**src/rtl/instr_axi_read_master_if.sv**
```systemverilog
// rtl/instr_axi_read_master_if.sv - fetch-side bus bundle: PC input, AXI-lite AR/R channels, decode handshake
interface instr_axi_read_master_if #(
  parameter int ADDR_WIDTH  = 32,
  parameter int INSTR_WIDTH = 32
);
  logic [ADDR_WIDTH-1:0]  instr_addr;
  logic                   flush;
  logic [ADDR_WIDTH-1:0]  ARADDR;
  logic [2:0]             ARPROT;
  logic                   ARVALID;
  logic                   ARREADY;
  logic [INSTR_WIDTH-1:0] RDATA;
  logic [1:0]             RRESP;
  logic                   RVALID;
  logic                   RREADY;
  logic [INSTR_WIDTH-1:0] instr_out;
  logic [ADDR_WIDTH-1:0]  instr_pc;
  logic                   instr_fault;
  logic                   instr_valid;
  logic                   instr_ready;

  modport master (
    input  instr_addr, flush, ARREADY, RDATA, RRESP, RVALID, instr_ready,
    output ARADDR, ARPROT, ARVALID, RREADY, instr_out, instr_pc, instr_fault, instr_valid
  );

  modport slave (
    output instr_addr, flush, ARREADY, RDATA, RRESP, RVALID, instr_ready,
    input  ARADDR, ARPROT, ARVALID, RREADY, instr_out, instr_pc, instr_fault, instr_valid
  );
endinterface

```
**src/rtl/instr_axi_read_master.sv**
```systemverilog
// rtl/instr_axi_read_master.sv - AXI-lite instruction fetch master with instruction FIFO and flush
// Optional macro FETCH_RRESP_CHECK_EN: keep RRESP[1] per entry and present it as instr_fault.
module instr_axi_read_master #(
  parameter int ADDR_WIDTH  = 32,
  parameter int INSTR_WIDTH = 32,
  parameter int FIFO_DEPTH  = 4
) (
  input logic clk,
  input logic rst,
  instr_axi_read_master_if.master bus
);
  localparam int PW = $clog2(FIFO_DEPTH);
  localparam logic [PW:0] DEPTH_C = (PW+1)'(FIFO_DEPTH);

  typedef enum logic [1:0] {IDLE, ADDR, DATA} state_t;

  state_t                 state;
  logic [ADDR_WIDTH-1:0]  araddr;
  logic                   arvalid;
  logic                   rready;
  logic                   discard;
  logic [ADDR_WIDTH-1:0]  pc_mem    [FIFO_DEPTH];
  logic [INSTR_WIDTH-1:0] instr_mem [FIFO_DEPTH];
  logic [PW-1:0]          wr_ptr;
  logic [PW-1:0]          rd_ptr;
  logic [PW:0]            count;
  logic                   r_hs;
  logic                   push;
  logic                   pop;

`ifdef FETCH_RRESP_CHECK_EN
  logic                   fault_mem [FIFO_DEPTH];
  assign bus.instr_fault = fault_mem[rd_ptr];
`else
  assign bus.instr_fault = 1'b0;
`endif

  assign r_hs = (state == DATA) && rready && bus.RVALID;
  // A response that lands under discard or alongside a flush belongs to the old stream
  assign push = r_hs && !discard && !bus.flush;
  assign pop  = (count != '0) && bus.instr_ready && !bus.flush;

  assign bus.ARADDR      = araddr;
  assign bus.ARPROT      = 3'b100;
  assign bus.ARVALID     = arvalid;
  assign bus.RREADY      = rready;
  assign bus.instr_valid = (count != '0);
  assign bus.instr_out   = instr_mem[rd_ptr];
  assign bus.instr_pc    = pc_mem[rd_ptr];

  always_ff @(posedge clk) begin
    if (!rst) begin
      state   <= IDLE;
      araddr  <= '0;
      arvalid <= 1'b0;
      rready  <= 1'b0;
      discard <= 1'b0;
      wr_ptr  <= '0;
      rd_ptr  <= '0;
      count   <= '0;
      for (int i = 0; i < FIFO_DEPTH; i++) begin
        pc_mem[i]    <= '0;
        instr_mem[i] <= '0;
`ifdef FETCH_RRESP_CHECK_EN
        fault_mem[i] <= 1'b0;
`endif
      end
    end else begin
      case (state)
        IDLE: begin
          // With at most one read outstanding, a free slot now is a free slot at push time
          if ((count < DEPTH_C) && !bus.flush) begin
            araddr  <= bus.instr_addr;
            arvalid <= 1'b1;
            state   <= ADDR;
          end
        end
        ADDR: begin
          if (bus.flush) discard <= 1'b1;
          if (bus.ARREADY) begin
            arvalid <= 1'b0;
            rready  <= 1'b1;
            state   <= DATA;
          end
        end
        DATA: begin
          if (bus.RVALID) begin
            rready  <= 1'b0;
            discard <= 1'b0;
            state   <= IDLE;
          end else if (bus.flush) begin
            discard <= 1'b1;
          end
        end
        default: state <= IDLE;
      endcase

      if (bus.flush) begin
        wr_ptr <= '0;
        rd_ptr <= '0;
        count  <= '0;
      end else begin
        if (push) begin
          pc_mem[wr_ptr]    <= araddr;
          instr_mem[wr_ptr] <= bus.RDATA;
`ifdef FETCH_RRESP_CHECK_EN
          fault_mem[wr_ptr] <= bus.RRESP[1];
`endif
          wr_ptr <= wr_ptr + 1'b1;
        end
        if (pop) rd_ptr <= rd_ptr + 1'b1;
        if (push && !pop)      count <= count + 1'b1;
        else if (!push && pop) count <= count - 1'b1;
      end
    end
  end
endmodule

```
**src/flat_wrapper.sv**
```systemverilog
// flat-port wrapper written by rule: the top's interface ports become plain ports
module instr_axi_read_master_flat 
#(
  parameter int ADDR_WIDTH  = 32,
  parameter int INSTR_WIDTH = 32,
  parameter int FIFO_DEPTH  = 4
)
  (clk, rst, bus_instr_addr, bus_flush, bus_ARREADY, bus_RDATA, bus_RRESP, bus_RVALID, bus_instr_ready, bus_ARADDR, bus_ARPROT, bus_ARVALID, bus_RREADY, bus_instr_out, bus_instr_pc, bus_instr_fault, bus_instr_valid);
  instr_axi_read_master_if #(.ADDR_WIDTH(ADDR_WIDTH), .INSTR_WIDTH(INSTR_WIDTH)) bus_i ();
  input logic clk;
  input logic rst;
  input wire logic [$bits(bus_i.instr_addr)-1:0] bus_instr_addr;
  input wire logic [$bits(bus_i.flush)-1:0] bus_flush;
  input wire logic [$bits(bus_i.ARREADY)-1:0] bus_ARREADY;
  input wire logic [$bits(bus_i.RDATA)-1:0] bus_RDATA;
  input wire logic [$bits(bus_i.RRESP)-1:0] bus_RRESP;
  input wire logic [$bits(bus_i.RVALID)-1:0] bus_RVALID;
  input wire logic [$bits(bus_i.instr_ready)-1:0] bus_instr_ready;
  output wire logic [$bits(bus_i.ARADDR)-1:0] bus_ARADDR;
  output wire logic [$bits(bus_i.ARPROT)-1:0] bus_ARPROT;
  output wire logic [$bits(bus_i.ARVALID)-1:0] bus_ARVALID;
  output wire logic [$bits(bus_i.RREADY)-1:0] bus_RREADY;
  output wire logic [$bits(bus_i.instr_out)-1:0] bus_instr_out;
  output wire logic [$bits(bus_i.instr_pc)-1:0] bus_instr_pc;
  output wire logic [$bits(bus_i.instr_fault)-1:0] bus_instr_fault;
  output wire logic [$bits(bus_i.instr_valid)-1:0] bus_instr_valid;
  assign bus_i.instr_addr = bus_instr_addr;
  assign bus_i.flush = bus_flush;
  assign bus_i.ARREADY = bus_ARREADY;
  assign bus_i.RDATA = bus_RDATA;
  assign bus_i.RRESP = bus_RRESP;
  assign bus_i.RVALID = bus_RVALID;
  assign bus_i.instr_ready = bus_instr_ready;
  assign bus_ARADDR = bus_i.ARADDR;
  assign bus_ARPROT = bus_i.ARPROT;
  assign bus_ARVALID = bus_i.ARVALID;
  assign bus_RREADY = bus_i.RREADY;
  assign bus_instr_out = bus_i.instr_out;
  assign bus_instr_pc = bus_i.instr_pc;
  assign bus_instr_fault = bus_i.instr_fault;
  assign bus_instr_valid = bus_i.instr_valid;
  instr_axi_read_master #(.ADDR_WIDTH(ADDR_WIDTH), .INSTR_WIDTH(INSTR_WIDTH), .FIFO_DEPTH(FIFO_DEPTH)) u_core (.clk(clk), .rst(rst), .bus(bus_i));
endmodule
```
**config.mk**
```make
export PLATFORM = ihp-sg13g2
export DESIGN_NAME = instr_axi_read_master_flat
export DESIGN_NICKNAME = d
export VERILOG_FILES = /design/src/rtl/instr_axi_read_master_if.sv /design/src/rtl/instr_axi_read_master.sv /design/src/flat_wrapper.sv
export SDC_FILE = /design/constraint.sdc
export NUM_CORES = 1
export LEC_CHECK = 0
export BUFFER_PORTS_ARGS = -buffer_cell sg13g2_buf_2
export CORE_MARGIN = 18
export CORE_UTILIZATION = 34
export DETAILED_ROUTE_END_ITERATION = 8
export PLACE_DENSITY = 0.53
export SLEW_MARGIN = 10
export SYNTH_ARGS = -nofsm -noshare
export SYNTH_HDL_FRONTEND = slang
export SYNTH_SLANG_ARGS = --single-unit
```
**constraint.sdc**
```tcl
create_clock -name clk -period 1 [get_ports clk]
set_input_delay 0.15 -clock clk [delete_from_list [all_inputs] [get_ports clk]]
set_output_delay 0.15 -clock clk [all_outputs]
set_load 0.01 [all_outputs]
```
==> results of run 1 <==
## through the flow
stage	cells	instance area (µm²)	hold slack [ns]
after floorplan	1658	29000	0.2532
after global placement	1940	32540	0.2838
after detailed placement	1940	32540	0.2885
after CTS	2036	38310	0.001806
after global routing	2054	39880	0.003472
final	2054	39880	0.05375
## logic make-up after synthesis
logic type | count (synthesis) | synth area share (%)
AOI/OAI and AO/OA | 237 | 8.127
xor gates and xnor gates | 5 | 0.2729
buffers and inverters | 123 | 4.667
DFF | 302 | 55.64
muxes | 129 | 13.61
other | 2 | 0.05459
and+or+nand+nor | 556 | 17.63
## flip-flops by register name (all words and copies together) (netlist names), named ones only
signal,cells
u_core.state,2
u_core.discard,1
u_core.bus.ARADDR,32
u_core.bus.ARVALID,1
u_core.bus.RREADY,1
u_core.instr_mem,128
u_core.pc_mem,128
u_core.count,3
u_core.wr_ptr,2
u_core.rd_ptr,2
## layout by cell type (no fill, tap or decap), types with 3 or more instances in the layout
| cell | n |
|---|---|
| buf_4 | 11 |
| buf_1 | 73 |
| mux2_1 | 65 |
| tielo | 3 |
| tiehi | 303 |
| buf_8 | 66 |
| dfrbpq_1 | 294 |
| nand2_2 | 167 |
| inv_1 | 5 |
| buf_16 | 149 |
| nand2_1 | 59 |
| and2_1 | 65 |
| dlygate4sd3_1 | 12 |
| nor2b_2 | 3 |
| xor2_1 | 3 |
| mux4_1 | 64 |
| dfrbpq_2 | 8 |
| o21ai_1 | 4 |
| buf_2 | 202 |
| nor4_2 | 6 |
| nor2_1 | 10 |
| a21oi_1 | 125 |
| a21oi_2 | 106 |
| nand2b_1 | 230 |
## power breakdown
part	switching [mW]	internal [mW]
sequential	0.121	16.5
combinational	0.613	0.568
clock	3.71	7.13
total	4.44	24.2
## per-layer routing
metal | wire (µm) | part of all wire (%) | vias up | track usage [%]
Metal1 | - | - | 5983 | -
Metal2 | 31300 | 55 | 4972 | 17.45
Metal3 | 25340 | 44 | 59 | 12.23
Metal4 | 314 | 0.55 | 2 | 0
Metal5 | 8 | 0.014 | - | 0
## path summary, 6_finish.rpt
| path | endpoint | slack [ns] | cells past startpoint |
|---|---|---|---|
| setup / recovery | bus_instr_pc[15] | -0.23 | 4 |
| hold / removal | u_core.bus.ARADDR[8]$_SDFFE_PN0P_ | 0.05 | 3 |
| setup reg to reg | u_core.pc_mem[3][14]$_DFFE_PP_ | -0.23 | 9 |
| hold reg to reg | u_core.instr_mem[3][0]$_DFFE_PP_ | 0.29 | 2 |
## timing repair
action,CTS,global route
setup endpoints to repair,359,360
hold endpoints to repair,10,2
gates resized for setup,320,198
setup buffers,40,27
hold buffers,10,2
pin swaps,160,85
## critical path: cells and delay by family, from the launching register on
family	cells	cell delay, ns
muxes	1	0.25
buffers and inverters	3	0.31
DFF	1	0.25
## final cells by class
type / instances / area (µm²) / share of cell area [%]
Clock buffer: 49 / 2223 / 5.574
Clock inverter: 1 / 7.258 / 0.01820
Inverter: 5 / 27.22 / 0.06825
Multi-Input combinational cell: 927 / 11780 / 29.54
Sequential cell: 302 / 14810 / 37.14
Tie cell: 306 / 2221 / 5.569
Timing Repair Buffer: 464 / 8811 / 22.10
==> out/results.tsv, run 1 <==
metric	value	unit
cts.clk_slew.worst_paths	0.02	ns
post-route-util	51.73	%
crit_fanout	6	
status	finished with violations	
die_area	99640	µm²
hp-class	input port to flip-flop	
start_kind	flip-flop	
diodes	0	
slowest_stage	dfrbpq_2	
h-tree-depth	3	
ys_top_cells_by_count	302 x dfrbpq_1, 232 x nand2b_1, 231 x a21oi_1	
pre_cts_ws	-0.3500	ns
path_common_cell	buf_16	
p_per_area	718.1	nW/µm²
p_leak	2688	nW
grt-ovfl-total	0	
worst_slew_pin_slew	0.2042	ns
postSynthCellCount	1354	
initial_core_util	34.49	%
slew_headroom	91.86	%
dr.pass1.iters	4	
routed_wl	56960	µm
slew_violations	0	
grt_pass1_vias	11915	
r2r_start	u_core.state[0]$_SDFFE_PN0P_	
area_growth	49.96	%
yosysTopAreaCell	dfrbpq_1	
io_buffers	168	
ir_worst_vdd	15940	µV
via_per_inst	5.363	
fin_total_pwr	28.64	mW
setup_viol	359	
antenna_found_initial	0	
max_freq	0.8116	GHz
taps	0	
num_vias	11016	
fin_ws	-0.2321	ns
yosysUniqueCellTypes	28	
nets	2125	
grt_max_degree	9	
violations	setup timing	
drt_iter0_markers	395	
clkLatencyLatePin	0.27	ns
layout-drive-gt1-share	35.20	%
fin_crit	1.232	ns
synth_top_cells_by_area	dfrbpq_1 56%, mux4_1 9.2%, nand2b_1 7.9%	
yosysWarnings	1	
drc	0	
tns	-58.44	ns
syn_avg_cell_area	19.64	µm²
clockBufferDepth	3	
rsz0062_at_grt	true	
cp.required	0.85	ns
max_stage_delay	0.25	ns
drv_fanout	0	
core-area	77090	µm²
cts_sinks	302	
synth_top_area_share	55.64	%
maxCapViolations	0	
track_usage	7.301	%
synth-main-ff-cell	dfrbpq_1	
cp.arrival	1.08	ns
yosysSeqAreaShare	55.64	%
finalHoldViolCount	0	
critPathKind	flip-flop to primary output	
grt_pass1_wl	85510	µm
dpl.hpwl	41440	µm
cts_buffers	47	
wl_per_cell	27.73	µm
synth_area	26590	µm²
placementRows	73	
die_w	315.7	µm
holdCritStartpoint	bus_instr_addr[8]	
fin_crit_sh	123.2	%
cts_tree	built	
ys_seq_elements	302	
skew	0.009278	ns
ioPinCount	175	
die_y	315.7	µm
worst_setup_path_end_kind	primary output	
ant_nets	0	
cp_cell_sequence	buf_16, buf_16, mux4_1, buf_2	
synth.most_common_cell	dfrbpq_1	
cts-root-buf	buf_16	
gp_congestion	0.4990	
n_fill_cell	4176	
Power figures use the tool's default switching activity.
==> inputs of run 2 (changes only) <==
--- a/config.mk
+++ b/config.mk
@@ -5,6 +5,7 @@
 export SDC_FILE = /design/constraint.sdc
 export NUM_CORES = 1
 export LEC_CHECK = 0
+export ABC_AREA = 1
 export BUFFER_PORTS_ARGS = -buffer_cell sg13g2_buf_2
 export CORE_MARGIN = 18
 export CORE_UTILIZATION = 34
==> out/results.tsv, run 2 <==
metric	value	unit	change
skew	0.004607	ns	-0.004672 ns
cp_cell_sequence	nor2_2, nand2_2, nor2_2, nand2_2, nor3_2, nor2_2, buf_8, buf_16, nand2_2, o21ai_1		
intPower	24.33	mW	+0.59%
initial_core_util	34.41	%	-0.087 points
final_cell_mix	303 x tiehi, 297 x dfrbpq_1, 289 x o21ai_1		
ir_worst_vdd	26150	µV	+64%
use_metal3	13.60	%	+1.4 points
worst_setup_path_end_kind	flip-flop		
ys_seq_elements	302		unchanged
grt_pass1_wl	90380	µm	+5.7%
p_leak	2680	nW	-0.32%
diodes	0		unchanged
yosysTopAreaCell	dfrbpq_1		
yosysUniqueCellTypes	25		-11%
num_vias	12087		+9.7%
io_buffers	168		unchanged
synth.most_common_cell	nand2_1		
use_metal4	0.07764	%	+0.078 points
grt_max_degree	9		unchanged
pwr-share-seq	57.5	%	-0.5 points
slew_headroom	92.30	%	+0.45 points
grt-ovfl-total	0		unchanged
yosysSeqAreaShare	55.98	%	+0.34 points
hp-class	input port to flip-flop		
hold-worst-slack	0.07018	ns	+0.01643 ns
synth_top_cells_by_area	dfrbpq_1 56%, o21ai_1 9.9%, nand2_1 9.4%		
crit_fanout	8		+2
fin_crit	1.315	ns	+0.08280 ns
postSynthCellCount	1533		+13%
dpl.cell_count	2131		+9.8%
ys_top_cells_by_count	343 x nand2_1, 302 x dfrbpq_1, 289 x o21ai_1		
grt_pass1_vias	12869		+8.0%
tns	-79.33	ns	-20.88 ns
cts-root-buf	buf_16		
track_usage	7.828	%	+0.53 points
nets	2314		+8.9%
slowest_stage	dfrbpq_1		
cts_buffers	47		unchanged
die_w	314.8	µm	-0.26%
cts.clk_slew.worst_paths	0.02	ns	about the same
syn_avg_cell_area	17.24	µm²	-12%
cts_sinks	302		unchanged
max_freq	0.7605	GHz	-6.3%
clockBufferDepth	3		unchanged
p_per_area	727.7	nW/µm²	+1.3%
metal2_length	31440	µm	+0.47%
cp.required	1.14	ns	+0.29 ns
drt_iter0_markers	494		+25%
layout-drive-gt1-share	37.41	%	+2.2 points
start_kind	flip-flop		
synth_area	26430	µm²	-0.59%
core-area	76820	µm²	-0.34%
ant_nets	0		unchanged
worst_slew_pin_slew	0.1930	ns	-0.01117 ns
gp_congestion	0.5049		+1.2%
fin_crit_sh	131.5	%	+8.3 points
p_sw	4.504	mW	+1.4%
setup_viol	360		+0.28%
post-route-util	51.59	%	-0.13 points
cts_tree	built		
ioPinCount	175		unchanged
area_growth	49.95	%	about the same
yosysWarnings	1		unchanged
rsz0062_at_grt	true		
metal4_length	739	µm	+140%
violations	setup timing		
fin_ws	-0.3149	ns	-0.08280 ns
cp.arrival	1.45	ns	+0.37 ns
synth-main-ff-cell	dfrbpq_1		
grt-busiest-layer	Metal2		
drc	0		unchanged
dr_wl_metal3	28530	µm	+13%
die_area	99110	µm²	-0.53%
max_stage_delay	0.19	ns	-0.06 ns
reg2reg_slack	-0.31	ns	-0.08 ns
final_cell_count_no_fill	2243		+9.2%
finalHoldViolCount	0		unchanged
swShare	15.61	%	+0.11 points
wl_per_cell	27.07	µm	-2.4%
drv_fanout	0		unchanged
via_per_inst	5.389		+0.48%
critPathKind	flip-flop to flip-flop		
dpl.hpwl	45670	µm	+10%
die_y	314.8	µm	-0.26%
antenna_found_initial	0		unchanged
synth_top_area_share	55.98	%	+0.34 points
final_common_cell	tiehi		
status	finished with violations		
clkLatencyLatePin	0.27	ns	about the same
taps	0		unchanged
fin_total_pwr	28.84	mW	+0.72%
slew_violations	0		unchanged
placementRows	73		unchanged
dr.pass1.iters	6		+2
p_clk_share	37.6	%	-0.3 points
grt_util_metal2	18.03	%	+0.58 points
maxCapViolations	0		unchanged
p_comb_share	4.9	%	+0.8 points
h-tree-depth	3		unchanged
routed_wl	60720	µm	+6.6%
## run 2: final timing paths
check | startpoint | endpoint | depth (start not counted)
min reg2reg | u_core.instr_mem[2][5]$_SDFFCE_PN0P_ | u_core.instr_mem[2][5]$_SDFFCE_PN0P_ | 2
min | bus_RDATA[1] | u_core.instr_mem[1][1]$_SDFFCE_PN0P_ | 3
max reg2reg | u_core.discard$_SDFFE_PN0P_ | u_core.instr_mem[2][27]$_SDFFCE_PN0P_ | 10
max | u_core.discard$_SDFFE_PN0P_ | u_core.instr_mem[2][27]$_SDFFCE_PN0P_ | 10
## run 2: area by class of cell
type | instances | area [µm²]
timing repair buffer | 477 | 9861
sequential | 302 | 14800
clock buffer | 49 | 2223
multi-input combinational | 1027 | 10040
tie | 306 | 2221
inverter | 81 | 477.2
fill | 4273 | 37190
clock inverter | 1 | 7.258
## run 2: kinds of logic after synthesis
logic type,share of synthesized area [%]
AO/OA/AOI/OAI,18.38
XOR/XNOR,0.1098
buffers and inverters,9.755
flip-flops,55.98
other,0.05492
AND/OR/NAND/NOR,15.72
## run 2: through the flow
| step | instance area (µm²) | setup slack (ns) |
|---|---|---|
| 3_5_place_dp | 31920 | -0.3923 |
| 5_1_grt | 39640 | -0.4387 |
| 2_1_floorplan | 28950 | -0.1573 |
| 3_3_place_gp | 31920 | -0.3465 |
| 4_1_cts | 37970 | -0.3159 |
| 6_report | 39640 | -0.3149 |
## run 2: routing by layer
layer	part of all wire, %	vias up
Metal1	-	6495
Metal4	1.2	0
Metal2	52	5490
Metal5	0	-
Metal3	47	102
## run 2: timing repair
| item | CTS | global route |
|---|---|---|
| hold buffers | 0 | 0 |
| setup endpoints to repair | 333 | 359 |
| setup buffers | 41 | 32 |
| pin swaps | 102 | 100 |
| resized for setup | 323 | 194 |
## run 2: power groups by stage
stage | Combinational [mW] | Sequential [mW] | Clock (mW)
6_report | 1.41 | 16.6 | 10.8
5_1_grt | 1.53 | 16.6 | 11.5
4_1_cts | 1.30 | 16.6 | 11.0
3_5_place_dp | 1.04 | 16.7 | 0
3_3_place_gp | 1.04 | 16.7 | 0
2_1_floorplan | 0.647 | 16.7 | 0
## run 2: worst max-delay path: cells and delay by family (launching register included)
family	cells	cell delay, ns
compound gates	1	0.07
buf+inv	2	0.22
flops	1	0.19
simple gates	7	0.70
==> inputs of run 3 (changes only) <==
--- a/config.mk
+++ b/config.mk
@@ -9,6 +9,7 @@
 export BUFFER_PORTS_ARGS = -buffer_cell sg13g2_buf_2
 export CORE_MARGIN = 18
 export CORE_UTILIZATION = 34
+export CTS_BUF_LIST = sg13g2_buf_16
 export DETAILED_ROUTE_END_ITERATION = 8
 export PLACE_DENSITY = 0.53
 export SLEW_MARGIN = 10
==> constraint.sdc (replaced) <==
create_clock -name clk -period 1.2 [get_ports clk]
set_input_delay 0.18 -clock clk [delete_from_list [all_inputs] [get_ports clk]]
set_output_delay 0.18 -clock clk [all_outputs]
set_load 0.01 [all_outputs]
==> out/results.tsv, run 3 (synthesis gave the netlist of run 2 again) <==
metric	value	unit	change
final_common_cell	tiehi		
rsz0062_at_grt	true		
cp.required	1.32	ns	+0.18 ns
cts-root-buf	buf_16		
gp_congestion	0.5001		-0.95%
finalHoldViolCount	0		unchanged
via_per_inst	5.399		+0.18%
p_per_area	627.2	nW/µm²	-14%
wl_per_cell	26.52	µm	-2.0%
dpl.hpwl	44300	µm	-3.0%
slowest_stage	dfrbpq_2		
drc	0		unchanged
fin_ws	-0.1522	ns	+0.1627 ns
clockBufferDepth	3		unchanged
die_y	314.8	µm	unchanged
drv_fanout	0		unchanged
start_kind	flip-flop		
cp.arrival	1.47	ns	+0.02 ns
grt_max_degree	9		unchanged
n_fill_cell	4341		+1.6%
num_vias	12001		-0.71%
cp_cell_sequence	inv_4, nand3_1, nor2_2, nand2_2, nor3_2, buf_2, inv_4, buf_16, buf_16, o21ai_1		
slew_violations	0		unchanged
track_usage	7.785	%	-0.043 points
final_cell_mix	303 x tiehi, 299 x dfrbpq_1, 289 x o21ai_1		
placed_cell_area	31430	µm²	-1.5%
nets	2294		-0.86%
critPathKind	flip-flop to flip-flop		
routed_wl	58960	µm	-2.9%
dr.pass1.iters	4		-2
ant_nets	0		unchanged
fin_total_pwr	23.97	mW	-17%
status	finished with violations		
grt-ovfl-total	0		unchanged
core-area	76820	µm²	unchanged
setup_viol	315		-13%
die_w	314.8	µm	unchanged
hp-class	input port to flip-flop		
reg2reg_slack	-0.15	ns	+0.16 ns
taps	0		unchanged
cts_buffers	47		unchanged
worst_slew_pin_slew	0.2820	ns	+0.08895 ns
diodes	0		unchanged
grt_pass1_vias	12843		-0.20%
fin_crit	1.352	ns	+0.03727 ns
skew	0.004594	ns	-0.00001296 ns
slew_headroom	88.75	%	-3.5 points
antenna_found_initial	0		unchanged
cts.clk_slew.worst_paths	0.03	ns	about the same
cts_sinks	302		unchanged
cts_tree	built		
h-tree-depth	3		unchanged
crit_fanout	7		-1
max_stage_delay	0.18	ns	about the same
violations	setup timing		
worst_setup_path_end_kind	flip-flop		
p_leak	2738	nW	+2.2%
final_area	38210	µm²	-3.6%
drt_iter0_markers	478		-3.2%
die_area	99110	µm²	unchanged
ioPinCount	175		unchanged
grt_pass1_wl	90000	µm	-0.42%
placementRows	73		unchanged
clkLatencyLatePin	0.27	ns	about the same
area_growth	44.56	%	
io_buffers	168		unchanged
layout-drive-gt1-share	33.11	%	-4.3 points
maxCapViolations	0		unchanged
max_freq	0.7395	GHz	-2.8%
ir_worst_vdd	42910	µV	+64%
initial_core_util	34.41	%	unchanged
fin_crit_sh	112.7	%	-19 points
run 3: changes by cell type in the layout (fill, tap and decap cells not counted), moves of 3 or more:
cell and delta:
nand2_1 +50, nand2_2 -50, a21oi_1 +29, a21oi_2 -29, buf_16 -26, buf_4 +3
run 3: worst max-delay path, delay by kind of cell, from the launching register on:
| kind | cells | cell delay (ns) |
|---|---|---|
| compound gates | 1 | 0.13 |
| buf+inv | 5 | 0.34 |
| flops | 1 | 0.18 |
| simple gates | 4 | 0.53 |
run 3: per-stage QoR:
stage	setup WS (ns)	cells	hold slack (ns)	setup TNS, ns	utilization [%]
after global placement	-0.1709	2133	0.2760	-33.14	40.92
after global routing	-0.2630	2223	0.05980	-58.18	49.74
after CTS	-0.1426	2221	0.05423	-27.98	48.69
final	-0.1522	2223	0.1114	-20.90	49.74
after floorplan	0.03341	1837	0.2671	0	-
after detailed placement	-0.1729	2133	0.2793	-30.99	40.92
run 3: cell type report:
type	count	area, µm²	area share [%]
Clock inverter	1	7.258	0.01899
Clock buffer	49	2223	5.817
Multi-Input combinational cell	1027	9703	25.39
Sequential cell	302	14800	38.73
Inverter	81	475.4	1.244
Tie cell	306	2221	5.812
Timing Repair Buffer	457	8782	22.98
run 3: timing repair:
item,CTS,global route
pin swaps,110,51
hold endpoints to repair,0,0
hold buffers,0,0
resized for setup,374,91
cloned,0,0
setup buffers,38,37
setup endpoints to repair,318,327
run 3: report_power, final:
part	internal [mW]	switching (mW)
logic	0.534	0.600
clock network	5.94	3.06
registers	13.8	0.0600
total	20.2	3.71
run 3: worst paths after layout:
| path | to | start | cells after the start |
|---|---|---|---|
| max | u_core.instr_mem[0][1]$_SDFFCE_PN0P_ | u_core.state[0]$_SDFFE_PN0P_ | 10 |
| min reg2reg | u_core.pc_mem[0][20]$_SDFFCE_PN0P_ | u_core.pc_mem[0][20]$_SDFFCE_PN0P_ | 2 |
| min | u_core.bus.ARADDR[19]$_SDFFE_PN0P_ | bus_instr_addr[19] | 3 |
| max reg2reg | u_core.instr_mem[0][1]$_SDFFCE_PN0P_ | u_core.state[0]$_SDFFE_PN0P_ | 10 |
run 3: per-layer routing:
| layer | track usage [%] | routed length, µm | share of wire (%) |
|---|---|---|---|
| Metal5 | 0 | 0 | 0 |
| Metal4 | 0.03019 | 661 | 1.1 |
| Metal3 | 12.92 | 26400 | 45 |
| Metal2 | 18.75 | 31900 | 54 |
